File: src/rtl/lift_call_encoder.sv
// Lift8 call front end: synchronises and debounces the floor buttons, latches calls as
// pending (lamp drive), and offers them round-robin to the car controller over valid/ready.
module lift_call_encoder #(
    parameter int NUM_FLOORS      = 8,
    parameter int FLOOR_W         = 3,
    parameter int DEBOUNCE_CYCLES = 4
) (
    input  logic                  clk,
    input  logic                  reset,
    input  logic [NUM_FLOORS-1:0] btn,
    input  logic [FLOOR_W-1:0]    current_floor,
    input  logic                  door_open,
    input  logic                  emergency_stop,
    output logic                  req_valid,
    output logic [FLOOR_W-1:0]    req_floor,
    input  logic                  req_ready,
    output logic [NUM_FLOORS-1:0] pending
);
    // state | meaning
    // IDLE  | no offer outstanding; picks the next candidate call
    // OFFER | req_floor presented with req_valid=1, held until handshake or withdrawal
    typedef enum logic {IDLE, OFFER} state_t;

    localparam int CNT_W = $clog2(DEBOUNCE_CYCLES);
    localparam logic [CNT_W-1:0] CNT_TC = CNT_W'(DEBOUNCE_CYCLES - 1);

    state_t                  state, state_next;
    logic [NUM_FLOORS-1:0]   sync1, sync2, deb, deb_d;
    logic [CNT_W-1:0]        cnt [NUM_FLOORS];
    logic [NUM_FLOORS-1:0]   pending_q, issued;
    logic [FLOOR_W-1:0]      rr_ptr, req_floor_q, req_floor_next, sel;
    logic [NUM_FLOORS-1:0]   press, serve, candidate, issued_set;
    logic                    found, handshake;

    always_ff @(posedge clk or negedge reset) begin
        if (!reset) begin
            sync1 <= '0;
            sync2 <= '0;
            deb   <= '0;
            deb_d <= '0;
            for (int i = 0; i < NUM_FLOORS; i++) cnt[i] <= '0;
        end else begin
            sync1 <= btn;
            sync2 <= sync1;
            deb_d <= deb;
            for (int i = 0; i < NUM_FLOORS; i++) begin
                if (sync2[i] == deb[i]) begin
                    cnt[i] <= '0;
                end else if (cnt[i] == CNT_TC) begin
                    deb[i] <= sync2[i];
                    cnt[i] <= '0;
                end else begin
                    cnt[i] <= cnt[i] + CNT_W'(1);
                end
            end
        end
    end

    always_comb begin
        press     = deb & ~deb_d;
        candidate = pending_q & ~issued;
        serve     = '0;
        for (int i = 0; i < NUM_FLOORS; i++)
            serve[i] = door_open && (current_floor == FLOOR_W'(i));
    end

    // Rotating priority search starting at rr_ptr; FLOOR_W-bit addition wraps 7->0.
    always_comb begin
        sel   = '0;
        found = 1'b0;
        for (int k = 0; k < NUM_FLOORS; k++) begin
            if (!found && candidate[rr_ptr + FLOOR_W'(k)]) begin
                sel   = rr_ptr + FLOOR_W'(k);
                found = 1'b1;
            end
        end
    end

    always_comb begin
        state_next     = state;
        req_floor_next = req_floor_q;
        handshake      = 1'b0;
        req_valid      = (state == OFFER);
        case (state)
            IDLE: begin
                if (!emergency_stop && found) begin
                    req_floor_next = sel;
                    state_next     = OFFER;
                end
            end
            OFFER: begin
                if (emergency_stop) begin
                    state_next = IDLE;
                end else if (req_ready) begin
                    handshake  = 1'b1;
                    state_next = IDLE;
                end else if (serve[req_floor_q]) begin
                    state_next = IDLE;
                end
            end
            default: state_next = IDLE;
        endcase
        issued_set = handshake ? (NUM_FLOORS'(1) << req_floor_q) : '0;
    end

    // Service of a floor wins over a same-cycle press or acceptance of that floor.
    always_ff @(posedge clk or negedge reset) begin
        if (!reset) begin
            state       <= IDLE;
            req_floor_q <= '0;
            pending_q   <= '0;
            issued      <= '0;
            rr_ptr      <= '0;
        end else begin
            state       <= state_next;
            req_floor_q <= req_floor_next;
            if (handshake) rr_ptr <= req_floor_q + FLOOR_W'(1);
            if (emergency_stop) begin
                pending_q <= '0;
                issued    <= '0;
            end else begin
                pending_q <= (pending_q | press) & ~serve;
                issued    <= (issued | issued_set) & ~serve;
            end
        end
    end

    assign req_floor = req_floor_q;
    assign pending   = pending_q;

endmodule

File: config.mk
export PLATFORM = asap7
export DESIGN_NAME = lift_call_encoder
export DESIGN_NICKNAME = d
export VERILOG_FILES = /design/src/rtl/lift_call_encoder.sv
export SDC_FILE = /design/constraint.sdc
export NUM_CORES = 1
export LEC_CHECK = 0
export CORE_MARGIN = 1
export CORE_UTILIZATION = 35
export CORNER = BC
export CTS_BUF_LIST = BUFx4_ASAP7_75t_R
export DETAILED_ROUTE_END_ITERATION = 8
export DONT_BUFFER_PORTS = 1
export GPL_TIMING_DRIVEN = 0
export PLACE_DENSITY = 0.49
export SLEW_MARGIN = 20
export SYNTH_ARGS = -nofsm -noshare
export SYNTH_HDL_FRONTEND = slang
export SYNTH_SLANG_ARGS = --single-unit
File: constraint.sdc
# times in ps, capacitances in fF
create_clock -name clk -period 290 [get_ports clk]
set_clock_uncertainty 5 [all_clocks]
set_input_delay 0 -clock clk [delete_from_list [all_inputs] [get_ports clk]]
set_output_delay 0 -clock clk [all_outputs]
set_load 0.5 [all_outputs]
# After elaboration in Yosys (flattened, before gate mapping)
# Index checks and enable logic that the tools add are counted.
# op_classes
order_cmp	9
shifts	1
eq_ne	23
bitwise_logic	18
addsub	16
reduce_logical	34
muxes	61
# op_table
operator	n
$lt A3 B4 Y1 const B	9
$and A8 B8 Y8	4
$mux W2	16
$bmux W1 S3	9
$mux W1	24
$mux W3	8
$mux W8	3
$not A8 Y8	3
$reduce_and A2 Y1	9
$add A2 B1 Y2 const B	8
$eq A2 B2 Y1 const B	8
$logic_and A1 B1 Y1	16
$or A8 B8 Y8	2
$add A3 B3 Y3 const B	4
$eq A3 B3 Y1 const B	4
$not A1 Y1	9
$eq A1 B1 Y1	8
$logic_not A1 Y1	8
$shl A1 B3 Y8 const A	1
$add A3 B1 Y3 const B	2
$add A3 B2 Y3 const B	2
$eq A3 B2 Y1 const B	2
$eq A3 B1 Y1 const B	1
$logic_not A3 Y1	1
$pmux W1 S2	1
# totals
ff_bits	71
wordCells	186

# Logic depth before layout (Yosys ltp)
# Gate-level depths: netlist (run 1).
# logic_depth
ltp_word	29
depth_mapped	10

# Least setup slack after synthesis (run 1)
# No wires, ideal clock.
# synth_timing
kind	reg2reg
from	register rr_ptr[0]
to	register req_floor_q[1] (netlist: req_floor[1])
t_arrival_ps	244.3
stages_incl_launch_ff	10
required_ps	270.2
setup_time_ps	14.8
synth_period_minus_slack_ps	264.1
path_slack_ps	25.9
cell_sequence	DFFASRHQNx1 BUFx6f AND2x4 XNOR2x1 OR5x1 NAND2x1 AND4x2 AO33x2 AO221x1 AO221x2
# synth_between
elab_chain_cells	26
# synth_rtl
item	line_no	rtl
start: declaration	31	logic [FLOOR_W-1:0] rr_ptr, req_floor_q, req_floor_next, sel;
start signal: assignment	117	if (handshake) rr_ptr <= req_floor_q + FLOOR_W'(1);
branches (longest 26 deep; another with $add A3 B1 Y3)	n/a	
end signal: assignment	116	req_floor_q <= req_floor_next;
end: declaration	31	
# Several ways; the timed one is not identified. The select of a mux whose other input is x is not followed.
# A chain may end at the register's enable or synchronous reset.

# Worst setup path after layout (run 1)
# layout_timing
from	register rr_ptr[1]
to	register req_floor_q[1] (netlist: req_floor[1])
# Same word-level chain as after synthesis.

==> results of run 1 <==
[logic make-up (layout without fill, tap and decap cells)]
group,Yosys count,after routing,share of synthesized area [%]
xor gates and xnor gates,26,26,7.38
buffers and inverters,57,167,5.43
other,1,71,0.0769
and+or+nand+nor,141,141,23.3
DFF,71,71,47.3
AOI/OAI and AO/OA,76,76,16.5
[repair_timing]
item | in CTS | in global routing
endpoints found under the setup margin | 0 | 1
hold endpoints to repair | 101 | 25
gates resized for setup | 0 | 1
hold buffers | 88 | 4
[worst reg2reg max path: cells and delay by family, from the launching register on]
family / cells / stage delay, ps
AND/OR/NAND/NOR: 4 / 112
flip-flops: 1 / 42
AO/OA/AOI/OAI: 3 / 69
buffers and inverters: 2 / 41
[per-stage QoR]
stage	util [%]	cells	hold WS, ps	setup slack [ps]
after CTS	44.7	638	0.990	6.02
after floorplan	-	442	-21.9	25.9
after global routing	45.3	644	1.69	0.878
final	45.3	644	1.78	6.98
after global placement	39.7	534	-15.3	9.27
after detailed placement	39.7	534	-19.6	8.85
[per-layer routing]
layer	GRT usage, %	wire (µm)	vias to the layer above
M4	1.87	64	33
M6	0	0	0
M3	13.6	559	152
M7	0	0	-
M2	15.4	479	2265
M1	-	-	1549
M5	2.37	39	0
[sequential cells by signal, indices dropped and copies added (netlist names)]
signal,flops
cnt,16
deb,8
deb_d,8
issued,8
pending,8
sync1,8
sync2,8
req_floor,3
rr_ptr,3
req_valid,1
[layout make-up]
class	instances	area (µm²)	share of cell area (%)
Sequential cell	71	26.9	37.7
Timing Repair Buffer	94	7.35	10.3
Tap cell	92	2.68	3.76
Buffer	11	1.04	1.45
Multi-Input combinational cell	243	26.8	37.6
Clock buffer	11	1.12	1.57
Inverter	46	2.06	2.88
Tie cell	71	3.11	4.35
Clock inverter	5	0.306	0.429
[where the power goes]
group          internal (mW)  switching [mW]  total (mW)  leakage [nW]
registers              0.491          0.0944       0.585          8.12
logic                  0.611           0.630        1.24          26.0
clock network         0.0961           0.127       0.223          1.02
total                   1.20           0.851        2.05          35.2
[synthesized netlist by cell type (all sizes together)]
cell type	instances	area share, %
AO221	3	0.79
XOR2	20	5.6
OA211	5	1.0
OR3	15	2.3
NAND3	4	1.1
AND2	22	3.5
AO31	2	0.82
OA31	3	1.2
AO33	1	0.26
AOI22	3	0.77
NOR3	1	0.28
XNOR2	6	1.7
OR4	14	2.5
DFFASRHQN	71	47
AND4	12	2.2
AO21	12	1.8
OR2	5	0.77
INV	46	3.6
OA21	10	1.8
OAI21	5	1.0
NAND2	25	3.8
AOI21	23	4.7
AO32	2	0.41
OA33	2	0.51
AND3	17	2.6
NOR2	23	3.5
OR5	3	0.62
BUF	11	1.8
AO211	1	0.41
TIEHI	1	0.077
AO22	4	0.95
[worst max-delay path by stage]
| stage | startpoint | end | slack, ps | cells after the start |
|---|---|---|---|---|
| floorplan | rr_ptr[0] | req_floor[1] | 26 | 9 |
| global placement | rr_ptr[0] | req_floor[1] | 9 | 9 |
| detailed placement | rr_ptr[0] | req_floor[1] | 9 | 9 |
| CTS | rr_ptr[0] | req_floor[1] | 6 | 9 |
| global route | rr_ptr[1] | req_floor[1] | 0.9 | 9 |
| finish | rr_ptr[1] | req_floor[1] | 7 | 9 |
==> metrics.md, run 1 <==
| Metric | Value |
|---|---|
| Clock Path Buffers | 2 |
| CP endpoint kind | flop |
| Leak | ~35 nW |
| Iter 0 DRT Violations | 130 |
| CTS Sinks | 71 |
| Min Tclk post-route | ~280 ps |
| Post-CTS setup buffers | 0 |
| Commonest cells after routing, fill and taps aside | BUFx2, DFFASRHQNx1, TIEHIx1 |
| Number of diodes | 0 |
| Hold Path Class | primary input to asynchronous set/reset pin |
| RSZ-0062 raised after global routing | false |
| Sequential area share after synthesis | 47.3% |
| Arrival @ worst endpoint | 311 ps |
| Final setup TNS | 0 ps |
| CTS tree | done |
| Syn Std Cell Area | about 57 µm² |
| Gpl congestion | between 0.6 and 0.7 |
| # IOs | 28 |
| Relative slew slack | roughly 83% |
| Final instance area | 71.4 µm² |
| Die width | between 10 and 15 µm |
| Placed Area | 62.6 µm² |
| Drt wl/cell | 1.77 µm |
| Final-stage net count | about 560 |
| Row count | between 40 and 50 |
| Setup Viol. Count Final | 0 |
| First-pass GRT wire length | 1830 µm |
| R2R setup slack | 7 ps |
| Crit-path slowest cell | DFFASRHQNx1 |
| Share of cells above drive strength 1 | 36.8% |
| Flops & latches, synth | 71 |
| Family with the most delay on the worst path | simple AND/OR/NAND/NOR gates |
| Total CTS buffers | 9 |
| Crit path kind | flop to flop |
| Fillers | around 820 |
| # H-tree levels | 3 |
| Total of max-cap violations | 0 |
| CP max FO | 9 |
| Vias per cell | 6.21 |
| Ordered cell list for the critical path | BUFx4f > INVx1 > AND4x1 > OR5x1 > NAND2x1 > AND4x2 > AO33x2 > AO221x1 > AO221x2 |
| Synth warnings | 1 |
| Commonest non-fill, non-tap cell in the layout | BUFx2 |
| Port Buf Inserts | 0 |
| Worst path required time | 318 ps |
| Crit path buffers/inverters | 2 |
| Reg2reg end | req_floor[1] |
| Slew @ Worst Pin | 55.7 ps |
| Root Driver | BUFx4 |
| CP peak stage delay | 42 ps |
| Synth Area per Inst | ~0.15 µm² |
| Pwr Total | 2.05 mW |
| First-pass iteration count of the detailed router | 2 |
| Synth unique cells | 42 |
| Max Slew Vio Count | 0 |
| GRT Overall Usage | around 6.8% |
| Max Fclk | ~3500 MHz |
| Tcrit/Tclk final | 97.6% |
| Core area | 158 µm² |
| Mapped Cells | 372 |
| Clk pin slew, worst setup/hold paths | 16 ps |
| Dpl hpwl | 830 µm |
| Post-route ant nets | 0 |
| Peak supply drop | a little under 5000 µV |
| Chip height | 14.7 µm |
| Die area | about 220 µm² |
| Vias | between 3000 and 4000 |
| Pwr per Cell Area | 28700 nW/µm² |
| Drt drc | 0 |
| FF-to-FF path depth | 9 |
| Initial Utilization | 36.1% |
| Worst skew pair latency | 47 ps |
| Vias in the first global route | 3701 |
| Routed wire length | 1140 µm |
| Reg2reg start | rr_ptr[1] |
| P&R area growth vs syn | 25.6% |
| Startpoint types | flop |
| Outcome | complete, no violations |
| Hold Vio Cnt, Final | 0 |
| Largest net degree at the start of global routing | 72 |
| Gr ovfl total | 0 |
No activity file was read; power rests on OpenSTA's default activity.
==> run 2: changes to the inputs <==
- PLACE_DENSITY: 0.49 -> 0.51
- clock period: 290 -> 250 ps (I/O delays scaled with it)
==> metrics.md, run 2 (same netlist as run 1, synthesis figures left out) <==
| Metric | Value |
|---|---|
| WHS | 2.87 ps (+1.09 ps) |
| Relative slew slack | 79.2% (-3.4 points) |
| Row count | 46 (unchanged) |
| Total CTS buffers | 9 (unchanged) |
| Wire length on M2 | 474 µm (-1.0%) |
| GRT Overall Usage | 7.00% (+0.19 points) |
| Routed wire length | 1170 µm (+2.5%) |
| Drt drc | 0 (unchanged) |
| M3 routed WL | 579 µm (+3.6%) |
| CP max FO | 10 (+1) |
| Final-stage net count | 569 (+1.1%) |
| Port Buf Inserts | 0 (unchanged) |
| M4 WL post-DR | 80 µm (+25%) |
| CTS tree | done |
| Leak | 36.0 nW (+2.5%) |
| Die area | 217 µm² (unchanged) |
| Reg2reg start | rr_ptr[0] |
| Hold path startpoint | current_floor[2] |
| Vias in the first global route | 3917 (+5.8%) |
| Post-route ant nets | 0 (unchanged) |
| Worst path required time | 278 ps (-40 ps) |
| Crit path kind | flop to flop |
| Clk pin slew, worst setup/hold paths | 18 ps (about the same) |
| Hold Path Sink | req_valid |
| Failing checks | setup timing |
| Total of max-cap violations | 0 (unchanged) |
| Core area | 158 µm² (unchanged) |
| Initial Utilization | 36.1% (unchanged) |
| # H-tree levels | 3 (unchanged) |
| Commonest cells after routing, fill and taps aside | BUFx2, DFFASRHQNx1, TIEHIx1 |
| Max Slew Vio Count | 0 (unchanged) |
| Root Driver | BUFx4 |
| Crit path buffers/inverters | 2 (unchanged) |
| Drt wl/cell | 1.80 µm (+1.6%) |
| First-pass GRT wire length | 1890 µm (+3.6%) |
| Largest register FFs | 16 (unchanged) |
| Fillers | 822 (-0.12%) |
| Crit-path slowest cell | DFFASRHQNx1 |
| Startpoint types | flop |
| Peak supply drop | 7660 µV (+56%) |
| Family with the most delay on the worst path | simple AND/OR/NAND/NOR gates |
| Arrival @ worst endpoint | 307 ps (-4 ps) |
| Worst setup margin | -29.0 ps (-36.0 ps) |
| Vias per cell | 6.34 (+2.0%) |
| Slew @ Worst Pin | 66.5 ps (+10.9 ps) |
| P&R area growth vs syn | 26.8% |
| Largest net degree at the start of global routing | 72 (unchanged) |
| Setup Viol. Count Final | 3 (+3) |
| Outcome | complete, but fails checks |
| Gpl congestion | 0.582 (-4.7%) |
| Tcrit/Tclk final | 112% (+14 points) |
| CTS Sinks | 71 (unchanged) |
| Biggest register | cnt |
| Gr ovfl total | 0 (unchanged) |
| Die width | 14.7 µm (unchanged) |
| Iter 0 DRT Violations | 72 (-45%) |
| Pwr per Cell Area | 33900 nW/µm² (+18%) |
| # IOs | 28 (unchanged) |
| R2R setup slack | -29 ps (-36 ps) |
| Vias | 4119 (+3.0%) |
| Share of cells above drive strength 1 | 38.0% (+1.2 points) |
| Max Fclk | 3580 MHz (+1.4%) |
| Hold Path Cell Cnt | 5 |
| CP peak stage delay | 44 ps (about the same) |
| CP Depth | 9 (unchanged) |
| CP endpoint kind | flop |
| Commonest non-fill, non-tap cell in the layout | BUFx2 |
| First-pass iteration count of the detailed router | 3 (+1) |
| Ordered cell list for the critical path | BUFx6f > BUFx4f > AND4x1 > OR5x1 > NAND2x1 > AND4x2 > AO33x2 > AO221x1 > AO221x2 |
| Chip height | 14.7 µm (unchanged) |
| Dpl hpwl | 826 µm (-0.48%) |
| Placed Area | 62.6 µm² (unchanged) |
| Worst skew pair latency | 47 ps (about the same) |
| Final instance area | 72.1 µm² (+1.0%) |
| Reg2reg end | req_floor[1] |
| Min Tclk post-route | 279 ps (-4.02 ps) |
| Clock Path Buffers | 2 (unchanged) |
| RSZ-0062 raised after global routing | true |
| Hold Vio Cnt, Final | 0 (unchanged) |
| Hold Path Class | primary input to flop |
| FF-to-FF path depth | 9 (unchanged) |
| Number of diodes | 0 (unchanged) |
==> run 2: cell types whose count changed in the layout (fill, tap and decap cells not counted) <==
| cell | change |
|---|---|
| OR3x1 | -1 |
| INVx4 | +2 |
| NOR2x1 | -1 |
| OR3x2 | +1 |
| INVx5 | +1 |
| BUFx3 | +5 |
| INVx1 | -1 |
| BUFx6f | +2 |
| BUFx4 | -2 |
| BUFx4f | -1 |
| NOR2x2 | +1 |
==> run 2: final cells by class <==
cell class / instances / area, µm² / area share, %
clock inverter: 7 / 0.510 / 0.707
clock buffer: 9 / 0.919 / 1.27
timing repair buffer: 100 / 7.87 / 10.9
buffer: 11 / 1.12 / 1.56
multi-input combinational: 243 / 26.9 / 37.3
tap: 92 / 2.68 / 3.72
inverter: 46 / 2.08 / 2.89
tie: 71 / 3.11 / 4.31
sequential: 71 / 26.9 / 37.3
==> run 2: how the worst max path moves through the flow <==
stage	startpoint	to	slack [ps]
after floorplan	rr_ptr[0]	req_floor[1]	-11
after global placement	rr_ptr[1]	req_floor[1]	-31
after detailed placement	rr_ptr[1]	req_floor[1]	-30
after CTS	rr_ptr[1]	req_floor[1]	-27
after global routing	rr_ptr[1]	req_floor[1]	-36
final	rr_ptr[0]	req_floor[1]	-29
==> run 2: power by group <==
group	internal (mW)	switching, mW	leakage [nW]
clock network	0.0995	0.162	1.03
registers	0.569	0.112	8.12
logic	0.754	0.747	26.9
total	1.42	1.02	36.0
==> run 2: per-layer routing <==
layer	up-vias	GRT usage, %	part of all wire [%]
M7	-	0	0
M6	0	0	0
M5	0	2.34	3.2
M4	40	2.22	6.8
M3	184	14.3	49
M2	2335	15.3	40
M1	1560	-	-
==> run 2: what timing repair did <==
action | CTS | global route
setup buffers | 6 | 0
pin swaps | 7 | 0
hold buffers | 87 | 5
endpoints found under the setup margin | 4 | 4
resized for setup | 7 | 1
hold endpoints to repair | 100 | 21
==> run 2: metrics by stage <==
| stage | setup TNS, ps | instances | setup slack (ps) | utilization, % | power [mW] |
|---|---|---|---|---|---|
| after detailed placement | -70.7 | 534 | -30.3 | 39.7 | 2.07 |
| final | -75.3 | 650 | -29.0 | 45.8 | 2.44 |
| after global routing | -93.6 | 650 | -35.7 | 45.8 | 2.53 |
| after floorplan | -19.0 | 442 | -11.0 | - | 1.92 |
| after CTS | -68.8 | 643 | -27.5 | 45.1 | 2.44 |
| after global placement | -74.3 | 534 | -31.0 | 39.7 | 2.06 |
==> run 2: worst min-delay path: cells and delay by family <==
family                 cells  cell delay, ps
XOR/XNOR                   1              14
buffers and inverters      1              12
AND/OR/NAND/NOR            3              41
